[src/rtl/demux_memoria_buffer.sv]
// rtl/demux_memoria_buffer.sv - 1:2 stream demux with a DEPTH-entry FIFO and registered head per lane
// Optional DEMUX_AUTO_SEL_EN: round-robin lane choice from an internal toggle instead of selector.
module demux_memoria_buffer #(
    parameter int DATA_W = 2,
    parameter int DEPTH  = 4,
    parameter int DROP_W = 8
) (
    input  logic              clk,
    input  logic              reset_L,
    input  logic [DATA_W-1:0] data_in,
    input  logic              valid_in,
    input  logic              selector,
    output logic              ready_out,
    output logic [DATA_W-1:0] data_out0,
    output logic              valid_out0,
    input  logic              ready_in0,
    output logic [DATA_W-1:0] data_out1,
    output logic              valid_out1,
    input  logic              ready_in1,
    output logic [DROP_W-1:0] drop_cnt
);

    localparam int PTR_W = (DEPTH > 1) ? $clog2(DEPTH) : 1;
    localparam int CNT_W = PTR_W + 1;

    typedef enum logic [1:0] {
        LANE_EMPTY   = 2'd0,
        LANE_PARTIAL = 2'd1,
        LANE_FULL    = 2'd2
    } lane_state_t;

    logic [DATA_W-1:0] mem        [2][DEPTH];
    logic [PTR_W-1:0]  wr_ptr     [2];
    logic [PTR_W-1:0]  rd_ptr     [2];
    logic [PTR_W-1:0]  rd_ptr_inc [2];
    logic [CNT_W-1:0]  count      [2];
    logic [CNT_W-1:0]  count_next [2];
    logic [DATA_W-1:0] head       [2];
    logic [DATA_W-1:0] head_next  [2];
    lane_state_t       lane_state [2];
    logic              lane_ready [2];
    logic              push       [2];
    logic              pop        [2];
    logic              lane_sel;
    logic              push_any;

`ifdef DEMUX_AUTO_SEL_EN
    logic toggle;

    always_ff @(posedge clk or negedge reset_L) begin
        if (!reset_L) begin
            toggle <= 1'b0;
        end else if (push_any) begin
            toggle <= ~toggle;
        end
    end

    assign lane_sel = toggle;
`else
    assign lane_sel = selector;
`endif

    assign lane_ready[0] = ready_in0;
    assign lane_ready[1] = ready_in1;

    // Lane state is a pure decode of the occupancy count.
    always_comb begin
        for (int l = 0; l < 2; l++) begin
            lane_state[l] = LANE_PARTIAL;
            if (count[l] == '0) begin
                lane_state[l] = LANE_EMPTY;
            end else if (count[l] == CNT_W'(DEPTH)) begin
                lane_state[l] = LANE_FULL;
            end
        end
    end

    // A full lane refuses input even if it pops this cycle.
    assign ready_out = (lane_state[lane_sel] != LANE_FULL);
    assign push_any  = valid_in && ready_out;

    always_comb begin
        for (int l = 0; l < 2; l++) begin
            push[l]       = push_any && (lane_sel == 1'(l));
            pop[l]        = (lane_state[l] != LANE_EMPTY) && lane_ready[l];
            rd_ptr_inc[l] = rd_ptr[l] + 1'b1;
            count_next[l] = count[l];
            head_next[l]  = head[l];
            case ({push[l], pop[l]})
                2'b10:   count_next[l] = count[l] + 1'b1;
                2'b01:   count_next[l] = count[l] - 1'b1;
                default: count_next[l] = count[l];
            endcase
            // The word being written only becomes head when nothing older remains.
            if (push[l] && ((count[l] == '0) || (pop[l] && count[l] == CNT_W'(1)))) begin
                head_next[l] = data_in;
            end else if (pop[l] && count[l] > CNT_W'(1)) begin
                head_next[l] = mem[l][rd_ptr_inc[l]];
            end
        end
    end

    always_ff @(posedge clk) begin
        for (int l = 0; l < 2; l++) begin
            if (push[l]) begin
                mem[l][wr_ptr[l]] <= data_in;
            end
        end
    end

    always_ff @(posedge clk or negedge reset_L) begin
        if (!reset_L) begin
            for (int l = 0; l < 2; l++) begin
                wr_ptr[l] <= '0;
                rd_ptr[l] <= '0;
                count[l]  <= '0;
                head[l]   <= '0;
            end
            drop_cnt <= '0;
        end else begin
            for (int l = 0; l < 2; l++) begin
                if (push[l]) begin
                    wr_ptr[l] <= wr_ptr[l] + 1'b1;
                end
                if (pop[l]) begin
                    rd_ptr[l] <= rd_ptr_inc[l];
                end
                count[l] <= count_next[l];
                head[l]  <= head_next[l];
            end
            if (valid_in && !ready_out && (drop_cnt != '1)) begin
                drop_cnt <= drop_cnt + 1'b1;
            end
        end
    end

    assign data_out0  = head[0];
    assign data_out1  = head[1];
    assign valid_out0 = (lane_state[0] != LANE_EMPTY);
    assign valid_out1 = (lane_state[1] != LANE_EMPTY);

endmodule
[config.mk]
export PLATFORM = asap7
export DESIGN_NAME = demux_memoria_buffer
export DESIGN_NICKNAME = d
export VERILOG_FILES = /design/src/rtl/demux_memoria_buffer.sv
export SDC_FILE = /design/constraint.sdc
export NUM_CORES = 1
export LEC_CHECK = 0
export BUFFER_PORTS_ARGS = -buffer_cell BUFx2_ASAP7_75t_R
export CORE_MARGIN = 1
export CORE_UTILIZATION = 53
export CORNER = BC
export CTS_CLUSTER_SIZE = 10
export DETAILED_ROUTE_END_ITERATION = 16
export GPL_ROUTABILITY_DRIVEN = 0
export PLACE_DENSITY = 0.77
export SYNTH_ARGS = -nofsm -noshare
export SYNTH_HDL_FRONTEND = slang
export SYNTH_SLANG_ARGS = --single-unit
[constraint.sdc]
# times in ps, capacitances in fF
create_clock -name clk -period 190 [get_ports clk]
set_clock_uncertainty 5 [all_clocks]
set_input_delay 28.5 -clock clk [delete_from_list [all_inputs] [get_ports clk]]
set_output_delay 28.5 -clock clk [all_outputs]
set_load 0.5 [all_outputs]
After elaboration in Yosys (flattened, before gate mapping) --
Memories as Yosys holds them, arrays and structs flattened. Index checks and enable logic that the tools add are counted.
Word-level totals: logic and storage cells 101, bits in read-only memories 0, bits in latches 0, RAM bits 16, memories 1, bits of input ports 8, register bits 26, output and inout port bits 15
Operators by class: divide/modulo/power cells 0, mux-type cells 30, bitwise operators 6, $add $sub $neg 9, eq/ne operators 10, shift operators 0, magnitude comparators 9, multiply operators 0, reduce and logical (&&, ||, !) cells 27
Memory list:
- mem | depth 2, width 8, read ports 2, clocked after Yosys merged registers in 0, write ports 1, line 32 | logic [DATA_W-1:0] mem [2][DEPTH];
Operator list (number):
- 2-to-1 mux 2 bit | 17
- 2-to-1 mux 8 bit | 4
- logical AND 1 bit | 15
- greater-or-equal comparator 3 bit (second input constant) | 4
- NOT 2 -> 3 bit | 4
- one-hot mux 3 bit (2 select lines) | 2
- nonzero test 2 bit | 6
- adder 2 x 1 -> 2 bit (second input constant) | 4
- adder 8 x 1 -> 8 bit (second input constant) | 1
- binary-select mux 2 bit (select 2 bit) | 2
- demux 2 bit (select 2 bit) | 2
- != test 8 bit (second input constant) | 1
- OR reduction 8 bit | 1
- adder 3 x 1 -> 3 bit (second input constant) | 2
- equality test 3 x 1 -> 1 bit (second input constant) | 2
- equality test 3 bit (second input constant) | 2
- greater-than comparator 3 x 1 -> 1 bit (second input constant) | 2
- logical NOT 3 bit | 2
- less-than comparator 3 x 1 -> 1 bit (second input constant) | 2
- subtractor 3 x 1 -> 3 bit (second input constant) | 2
- equality test 2 x 1 -> 1 bit (second input constant) | 2
- equality test 2 bit (second input constant) | 2
- 2-to-1 mux 1 bit | 3
- greater-or-equal comparator 2 bit (second input constant) | 1
- other kinds (5) | 6

Depth between registers and ports, before layout --
Gate-level depths: netlist (run 1).
depth in word-level cells 13, depth in mapped cells 6, mapped depth without buffers 5

Worst setup path before layout (run 1) --
Ideal clock, no wire load.
path type flip-flop to flip-flop, from register count[5] (netlist name), to register head (netlist bit data_out0[1]), setup time 14.8 ps, cell stages (with the launch flop) 6, path slack 0.8 ps, path buffers 0, arrival 169.4 ps, data required time 170.2 ps, clock period less this slack 189.2 ps, path through DFFASRHQNx1 > INVx1 > AOI211x1 > AND4x2 > AOI21x1 > AO22x1
Between the ends: word-level cells in the longest chain between the ends 11, elaborated cells between the ends (all ways) 20, classes of those cells order compare: 1; eq/ne: 3; mux: 6; reduce/logical: 10
Ends and longest elaborated chain:
- start: declaration | line 36 | logic [CNT_W-1:0] count [2];
- start signal: indexed assignment | line 128 | count[l] <= count_next[l];
- equality test 3 bit | line 72 | end else if (count[l] == CNT_W'(DEPTH)) begin
- 2-to-1 mux 2 bit | line 72
- 2-to-1 mux 2 bit | line 70 | if (count[l] == '0) begin
- 2-to-1 mux 2 bit (implied by the code) (3 in a row) | line 79 | assign ready_out = (lane_state[lane_sel] != LANE_FULL);
- != test 2 bit | line 79
- logical AND 1 bit | line 80 | assign push_any = valid_in && ready_out;
- logical AND 1 bit | line 84 | push[l] = push_any && (lane_sel == 1'(l));
- logical AND 1 bit | line 95 | if (push[l] && ((count[l] == '0) || (pop[l] && count[l] == CNT_W'(1)))) begin
- 2-to-1 mux 2 bit or nonzero test 2 bit (tied branches)
- end signal: indexed assignment | line 129 | head[l] <= head_next[l];
- end: declaration | line 38 | logic [DATA_W-1:0] head [2];
Several ways; a longest one is shown, not always the timed one. The select of a mux whose other input is x is not followed. A chain may end at the register's enable or synchronous reset.

Worst setup path after layout (run 1) --
from register count[5] (netlist name), to output ready_out
Between the ends: word-level cells in the longest chain between the ends 7, elaborated cells between the ends (all ways) 8, classes of those cells eq/ne: 2; mux: 5; reduce/logical: 1
Ends and longest elaborated chain:
- equality test 3 bit | line 72
- 2-to-1 mux 2 bit | line 72
- 2-to-1 mux 2 bit (*) | line 70
- 2-to-1 mux 2 bit (implied by the code) (*) (3 in a row) | line 79
- != test 2 bit (*) | line 79
- end: declaration | line 13 | output logic ready_out,
Every way passes the cells marked *; elsewhere a longest branch is shown, timed or not. The select of a mux whose other input is x is not followed.

==> summary.txt, run 1 <==
Synthesis
  • Share of the yosys chip area belonging to registers: 44.7%
  • Asr flop ratio synth: 61.9%
  • Post-synthesis xor/xnor area fraction: 8.08%
  • Syn Inst Count: 234
  • Adder-cell share of the synthesized area: 0%
  • Compound-gate portion of the synthesized area: 18.3%
  • Ys flop type: DFFASRHQNx1
  • Synthesis-stage register bit count: 42
  • Largest family of logic cells by synthesized area: simple AND/OR/NAND/NOR gates
  • Simple-gate portion of the synthesized area: 22.1%
  • Yosys warns: 1
  • Distinct cells, synth: 37
  • Syn_area_per_cell: 0.139 sq um
  • Post-Syn Area: 32.5 sq um

Global route
  • GRT Overall Usage: 6.99%
  • Largest net degree at the start of global routing: 27
  • First-pass GRT wire length: 899 um
  • Overflow after GRT: 0
  • Number of global-route vias before repair: 2034

Die
  • Die Area: 96.6 sq um
  • Die height: 9.83 um
  • Effective utilization at floorplan: 55.3%
  • Die X: 9.83 um
  • Row cnt: 28
  • Core area: 58.8 sq um
  • I/O pins: 23

STA
  • Slew of the pin with the lowest slew margin: 82.5 ps
  • Rel. slew slack: 74.2%
  • Fin. max-slew vios: 0
  • Final Hold Vio Count: 0
  • Period utilisation layout: 97.9%
  • Maximum clock rate: 5380 MHz
  • # setup viols final: 0
  • Period minus WS final: 186 ps
  • Final WS setup: 3.97 ps

Layout
  • Post-Route Utilization: 68.0%
  • Diodes inserted: 0
  • Design area: 39.9 sq um
  • Area grow syn2layout: 22.9%
  • Layout cell share with drive strength beyond 1: 34.7%
  • Layout Nets: 321

Clock network
  • Clock Pin Slew Worst Setup and Hold Paths: 29 ps
  • Clock sinks: 42
  • Worst skew pair latency: 40 ps
  • CTS buffer count: 5
  • CTS tree: built
  • CTS root buffer: BUFx2
  • H-tree levels: 2
  • Max Buffers Root-to-Sink: 2

Detailed routing
  • Vias: 2310
  • Drt initial violations: 15
  • Vias per inst: 6.24
  • WL M2: 211 um
  • Wire per inst: 1.49 um
  • WL M3: 281 um
  • M4 wire length: 38 um
  • Routed wire length: 550 um
  • Pre-antenna DRT Iters: 2
  • Post-route ant nets: 0
  • DRC viols: 0

Power
  • Total power: 1760 uW
  • Power Density: 44000 mW/mm^2
  • Worst ir drop on vdd: 0.00794 V
  • Leak: 0.0230 uW

Place
  • Placed Area: 37.5 sq um
  • Port-buffer cells: 22
  • Pre-CTS WS: 9.80 ps
  • Hpwl dp: 396 um

Setup path
  • Crit path max fanout: 4
  • Kind of critical path: reg2out
  • Endpoint class of the critical path: primary output
  • Critical path data required time: 157 ps
  • Critical Path AT: 153 ps
  • Crit path launch type: register

Outcome
  • Status: finished clean

Hold path
  • HP Class: in2reg

Flow run
  • MaxCap Viol Count: 0
## logic make-up (layout without fill, tap and decap cells)
kind of cell	after synthesis	after routing
and+or+nand+nor	78	78
AOI/OAI and AO/OA	52	52
buffers and inverters	45	100
DFF	42	42
xor gates and xnor gates	16	16
other	1	26
## report_power, final
group | internal [uW] | switching (uW) | total, uW | leakage, uW
clock network | 54.3 | 111 | 165 | 0.000402
registers | 582 | 152 | 734 | 0.00558
logic | 503 | 355 | 858 | 0.0171
## per-layer routing
metal	track usage (%)	share of wire [%]	vias up
M1	-	-	910
M2	16.2	38	1249
M3	13.6	51	129
M4	1.79	6.9	22
M5	2.69	3.5	0
M6	0	0	0
M7	0	0	-
## metrics by stage
| stage | setup TNS (ps) | cells | hold WS, ps |
|---|---|---|---|
| 2_1_floorplan | 0 | 259 | 6.60 |
| 3_3_place_gp | 0 | 344 | 36.2 |
| 3_5_place_dp | 0 | 344 | 36.6 |
| 4_1_cts | 0 | 357 | 2.76 |
| 5_1_grt | -3.86 | 370 | 3.21 |
| 6_report | 0 | 370 | 3.60 |
## state kept, by name, indices dropped and copies added (netlist names)
name	flops
count	6
data_out0	2
data_out1	2
drop_cnt	8
mem	16
rd_ptr	4
wr_ptr	4
## path summary, 6_finish.rpt
kind / cells past startpoint / slack, ps / to / startpoint
hold / removal: 3 / 4 / count[5] / ready_in0
setup reg to reg: 6 / 5 / drop_cnt[5] / count[2]
min in group asynchronous: 3 / 13 / count[2] / reset_L
max in group asynchronous: 3 / 147 / rd_ptr[2] / reset_L
hold reg to reg: 1 / 37 / drop_cnt[7] / drop_cnt[7]
setup / recovery: 4 / 4 / ready_out / count[5]
## cell usage in the layout (no fill, tap or decap), types with 2 or more instances in the layout
master	count
AOI21x1	4
TIEHIx1	26
OR3x1	16
OR2x2	3
INVx3	2
AO21x1	21
AO221x1	2
XNOR2x2	11
INVx1	36
INVx2	2
OA21x2	6
BUFx2	30
AND4x2	2
AND3x1	11
AND4x1	6
OAI21x1	3
AND3x4	2
DFFASRHQNx1	26
DFFHQNx1	16
OA211x2	8
XNOR2x1	4
AO22x1	2
NAND2x1	12
BUFx3	29
AND2x2	5
AND3x2	2
NOR2x1	14
## cells in the mapped netlist, drive strengths merged (7+ instances only)
cell type	instances	area [sq um]
INV	38	1.68
DFFASRHQN	26	9.86
AO21	21	1.84
OR3	17	1.50
DFFHQN	16	4.67
AND3	15	1.34
XNOR2	15	2.46
NOR2	14	1.22
NAND2	12	1.05
AND4	8	0.831
OA211	8	0.933
BUF	7	0.525
## critical path, stage by stage, from the launching register on
cell         delay [ps]
DFFASRHQNx1          51
INVx2                14
AND3x4               23
NOR2x1                9
BUFx3                13
## area by class of cell
type / count / area [sq um]
Tap cell: 56 / 1.63
Inverter: 38 / 1.69
Clock inverter: 2 / 0.146
Multi-Input combinational cell: 146 / 16.0
Tie cell: 26 / 1.14
Timing Repair Buffer: 54 / 4.36
Fill cell: 309 / 18.8
Sequential cell: 42 / 14.5
Clock buffer: 6 / 0.481
## repair_timing
item	CTS	global route
pin swaps	1	3
resized for setup	3	4
endpoints found under the setup margin	2	6
endpoints found under the hold margin	27	1
hold buffers	2	1
setup buffers	5	11
gates cloned	0	1
(Power assumes the default switching activity.)
==> run 2, diff against run 1 <==
--- a/constraint.sdc
+++ b/constraint.sdc
@@ -5,2 +5,2 @@
 set_output_delay 28.5 -clock clk [all_outputs]
-set_load 0.5 [all_outputs]
+set_load 10 [all_outputs]
==> summary.txt, run 2 (synthesis results as in run 1) <==
STA
  • Period minus WS final: 191 ps (+4.92 ps)
  • Fin. max-slew vios: 0 (unchanged)
  • Rel. slew slack: 72.8% (-1.4 points)
  • Hold WS: -0.0884 ps (-3.69 ps)
  • Final Hold Vio Count: 1 (+1)
  • RSZ-0062 raised after global routing: true
  • Slew of the pin with the lowest slew margin: 87.1 ps (+4.58 ps)
  • Final WS setup: -0.948 ps (-4.92 ps)
  • # setup viols final: 1 (+1)
  • Period utilisation layout: 100% (+2.6 points)
  • Maximum clock rate: 5240 MHz (-2.6%)

Die
  • Row cnt: 28 (unchanged)
  • Core area: 58.8 sq um (unchanged)
  • I/O pins: 23 (unchanged)
  • Effective utilization at floorplan: 55.3% (unchanged)
  • Die height: 9.83 um (unchanged)
  • Die Area: 96.6 sq um (unchanged)
  • Die X: 9.83 um (unchanged)

Clock network
  • Worst skew pair latency: 40 ps (about the same)
  • CTS buffer count: 5 (unchanged)
  • Max Buffers Root-to-Sink: 2 (unchanged)
  • CTS tree: built
  • Clock sinks: 42 (unchanged)
  • CTS root buffer: BUFx2
  • Clock Pin Slew Worst Setup and Hold Paths: 29 ps (about the same)
  • H-tree levels: 2 (unchanged)

Setup path
  • Critical path data required time: 157 ps (about the same)
  • Kind of critical path: reg2out
  • Critical path's slowest cell: DFFASRHQNx1
  • Endpoint class of the critical path: primary output
  • CP startpoint: count[3]
  • Critical Path AT: 157 ps (+5 ps)
  • Critical Path Max Stage Delay: 49 ps (-2 ps)
  • Crit path max fanout: 3 (-1)
  • FF-to-FF Start: count[2]
  • CP cell instances: AND2x4 > AND3x4 > NOR2x2 > BUFx6f
  • Crit path launch type: register

Flow run
  • MaxCap Viol Count: 0 (unchanged)

Global route
  • Number of global-route vias before repair: 2151 (+5.8%)
  • GRT Overall Usage: 7.16% (+0.17 points)
  • Largest net degree at the start of global routing: 27 (unchanged)
  • First-pass GRT wire length: 917 um (+2.0%)
  • Overflow after GRT: 0 (unchanged)

Detailed routing
  • Vias per inst: 6.25 (about the same)
  • Post-route ant nets: 0 (unchanged)
  • Pre-antenna DRT Iters: 4 (+2)
  • DRC viols: 0 (unchanged)
  • Drt initial violations: 31 (+16)
  • Routed wire length: 562 um (+2.2%)
  • Wire per inst: 1.51 um (+1.9%)
  • Vias: 2318 (+0.35%)

Power
  • Leak: 0.0240 uW (+4.1%)
  • Worst ir drop on vdd: 0.0102 V (+28%)
  • Power Density: 50100 mW/mm^2 (+14%)

Layout
  • Layout Nets: 322 (+0.31%)
  • Largest register FFs: 16 (unchanged)
  • Area grow syn2layout: 25.4%
  • Commonest non-fill, non-tap cells in the layout: INVx1 (34), BUFx3 (30), BUFx2 (27), DFFASRHQNx1 (26), TIEHIx1 (26)
  • Design area: 40.8 sq um (+2.0%)
  • Diodes inserted: 0 (unchanged)
  • Layout cell share with drive strength beyond 1: 35.9% (+1.2 points)
  • Most common cell after layout, fill and taps aside: INVx1

Outcome
  • Failing checks: negative hold slack, negative setup slack
  • Status: finished with violations

Place
  • Hpwl dp: 399 um (+0.61%)
  • Placed Area: 37.4 sq um (-0.43%)
  • Port-buffer cells: 22 (unchanged)

Hold path
  • HP Class: in2async
==> run 2: cell types whose count changed in the layout (fill, tap and decap cells not counted), sizes merged <==
| cell | before | now |
|---|---|---|
| INV | 40 | 39 |
| BUF | 60 | 62 |
==> run 2: timing repair <==
item | CTS | global route
pin swaps | 2 | 6
setup buffers | 14 | 6
endpoints found under the hold margin | 27 | 0
hold buffers | 2 | 0
cloned | 0 | 1
setup endpoints to repair | 3 | 8
gates resized for setup | 15 | 1
==> run 2: final timing paths <==
| check | end | slack [ps] | depth (start not counted) |
|---|---|---|---|
| max | ready_out | -0.9 | 4 |
| min | drop_cnt[7] | -0.09 | 2 |
| max reg2reg | drop_cnt[3] | 4 | 6 |
| min reg2reg | drop_cnt[7] | 38 | 1 |
| max in group asynchronous | drop_cnt[1] | 156 | 2 |
| min in group clk | count[5] | 3 | 3 |
==> run 2: worst max-delay path, delay by kind of cell (launching register included) <==
family / cells / cell delay [ps]
buffers and inverters: 1 / 16
flip-flops: 1 / 49
AND/OR/NAND/NOR: 3 / 49
==> run 2: final cells by class <==
type / count / area (sq um)
Sequential cell: 42 / 14.5
Fill cell: 284 / 18.0
Clock buffer: 7 / 0.977
Inverter: 38 / 1.72
Multi-Input combinational cell: 146 / 16.0
Clock inverter: 1 / 0.0729
Tie cell: 26 / 1.14
Timing Repair Buffer: 55 / 4.67
Tap cell: 56 / 1.63
==> run 2: metal layers <==
layer	track usage (%)	share of wire (%)	wire, um	vias up
M7	0	0	0	-
M4	2.08	7.7	43	19
M3	14.9	51	286	136
M1	-	-	-	912
M6	0	0	0	0
M5	2.30	3.0	17	0
M2	15.6	38	214	1251
==> run 2: power by group <==
group	leakage [uW]	internal, uW	total, uW	switching (uW)
clock	0.000875	132	248	116
combinational	0.0175	533	1060	524
sequential	0.00558	582	738	156
total	0.0240	1250	2040	796
==> run 2: through the flow <==
step	instances	worst slack [ps]	TNS, ps	utilization, %	total power, uW
floorplan	259	0.781	0	-	1540
global placement	342	12.2	0	63.6	1680
detailed placement	342	10.3	0	63.6	1690
CTS	364	-1.15	-1.15	68.2	2030
global route	371	-6.60	-11.1	69.3	2100
finish	371	-0.948	-0.948	69.3	2040
==> run 3, diff against run 2 <==
- PLACE_DENSITY: 0.77 -> 0.82
==> summary.txt, run 3 (synthesis results as in run 1) <==
Outcome
  • Status: finished with violations
  • Failing checks: negative setup slack

Detailed routing
  • Post-route ant nets: 0 (unchanged)
  • WL M2: 208 um (-2.8%)
  • Pre-antenna DRT Iters: 3 (-1)
  • Top layer in use: M5
  • Wire per inst: 1.52 um (+0.47%)
  • Vias per inst: 6.25 (about the same)
  • Vias: 2276 (-1.8%)
  • M4 wire length: 38 um (-12%)
  • Drt initial violations: 30 (-3.2%)
  • DRC viols: 0 (unchanged)
  • Routed wire length: 554 um (-1.4%)
  • WL M3: 286 um (unchanged)

Layout
  • Diodes inserted: 0 (unchanged)
  • Post-Route Utilization: 68.4% (-0.97 points)
  • Fill count: 303 (+6.7%)
  • Commonest non-fill, non-tap cells in the layout: INVx1 (34), BUFx2 (27), DFFASRHQNx1 (26), TIEHIx1 (26), BUFx3 (23)
  • Non-Filler Instances: 364 (-1.9%)
  • Layout cell share with drive strength beyond 1: 34.1% (-1.8 points)
  • Most common cell after layout, fill and taps aside: INVx1
  • Area grow syn2layout: 23.7%
  • Layout Nets: 315 (-2.2%)
  • Largest register FFs: 16 (unchanged)

STA
  • # setup viols final: 1 (unchanged)
  • RSZ-0062 raised after global routing: true
  • Fin. max-slew vios: 0 (unchanged)
  • Period minus WS final: 194 ps (+2.95 ps)
  • Rel. slew slack: 72.7% (-0.089 points)
  • Slew of the pin with the lowest slew margin: 87.4 ps (+0.285 ps)
  • Maximum clock rate: 5160 MHz (-1.5%)
  • Final WS setup: -3.90 ps (-2.95 ps)
  • Final Hold Vio Count: 0 (-1)
  • Period utilisation layout: 102% (+1.6 points)

Place
  • Port-buffer cells: 22 (unchanged)
  • Hpwl dp: 410 um (+2.8%)
  • Dpl cells: 342 (unchanged)

Setup path
  • Crit path max fanout: 5 (+2)
  • Endpoint class of the critical path: primary output
  • Critical path's slowest cell: DFFASRHQNx1
  • Buf/Inv on CP: 1 (unchanged)
  • Critical path data required time: 157 ps (about the same)
  • Critical Path AT: 160 ps (+3 ps)
  • Delay-heaviest family, CP: flip-flops
  • Crit path launch type: register
  • Critical Path Max Stage Delay: 55 ps (+6 ps)
  • Kind of critical path: reg2out
  • CP cell instances: AND4x2 > NOR2x1 > BUFx6f

Die
  • Die X: 9.83 um (unchanged)
  • I/O pins: 23 (unchanged)
  • Die Area: 96.6 sq um (unchanged)
  • Effective utilization at floorplan: 55.3% (unchanged)
  • Row cnt: 28 (unchanged)
  • Die height: 9.83 um (unchanged)
  • Core area: 58.8 sq um (unchanged)

Clock network
  • Max Buffers Root-to-Sink: 2 (unchanged)
  • CTS tree: built
  • H-tree levels: 2 (unchanged)
  • Worst skew pair latency: 41 ps (about the same)
  • Clock sinks: 42 (unchanged)
  • CTS buffer count: 5 (unchanged)
  • CTS root buffer: BUFx2
  • Clock Pin Slew Worst Setup and Hold Paths: 29 ps (about the same)

Power
  • Leak: 0.0234 uW (-2.3%)
  • Worst ir drop on vdd: 0.00917 V (-10%)
  • Power Density: 50700 mW/mm^2 (+1.0%)

Hold path
  • HP Class: in2async

Flow run
  • MaxCap Viol Count: 0 (unchanged)

Global route
  • GRT Overall Usage: 7.27% (+0.11 points)
  • Overflow after GRT: 0 (unchanged)
  • Largest net degree at the start of global routing: 27 (unchanged)
  • First-pass GRT wire length: 918 um (+0.11%)
  • Number of global-route vias before repair: 2097 (-2.5%)
[run 3: per-stage QoR]
step	total power, uW	cell area [sq um]	hold WS [ps]	setup WS [ps]	TNS [ps]
floorplan	1540	33.6	6.60	0.781	0
global placement	1690	37.4	36.1	12.7	0
detailed placement	1700	37.4	37.0	10.3	0
CTS	2010	39.7	2.82	-2.79	-2.79
global route	2090	40.2	1.51	-8.23	-10.7
finish	2040	40.2	1.17	-3.90	-3.90
[run 3: path summary, 6_finish.rpt]
kind	end	cells past startpoint	slack, ps	startpoint
worst max-delay path	ready_out	3	-4	count[0]
max in group asynchronous	drop_cnt[0]	2	156	reset_L
worst min register to register	drop_cnt[7]	1	37	drop_cnt[7]
worst max register to register	drop_cnt[3]	5	3	count[0]
worst min-delay path	count[1]	2	1	reset_L
min in group clk	data_out0[0]	2	5	data_in[0]
[run 3: metal layers]
metal,track usage (%),up-vias
M2,15.9,1247
M3,14.8,108
M5,3.04,0
M1,-,898
M4,1.75,23
M7,0,-
M6,0,0
[run 3: area by class of cell]
cell class                      count  area, sq um  area share (%)
Multi-Input combinational cell    146         16.0            39.8
Sequential cell                    42         14.5            36.1
Timing Repair Buffer               48         4.05            10.1
Inverter                           38         1.72            4.28
Tap cell                           56         1.63            4.06
Clock buffer                        8         1.15            2.87
Tie cell                           26         1.14            2.83
[run 3: what timing repair did]
action                                 4_1_cts  5_1_grt
setup buffers                                9        3
endpoints found under the hold margin       27        0
gates cloned                                 0        1
setup endpoints to repair                    3        5
pin swaps                                    1        3
gates resized for setup                     14        2
hold buffers                                 2        0
[run 3: where the power goes]
part	total [uW]	switching, uW	internal, uW
registers	736	154	582
clock network	269	115	154
logic	1030	520	512
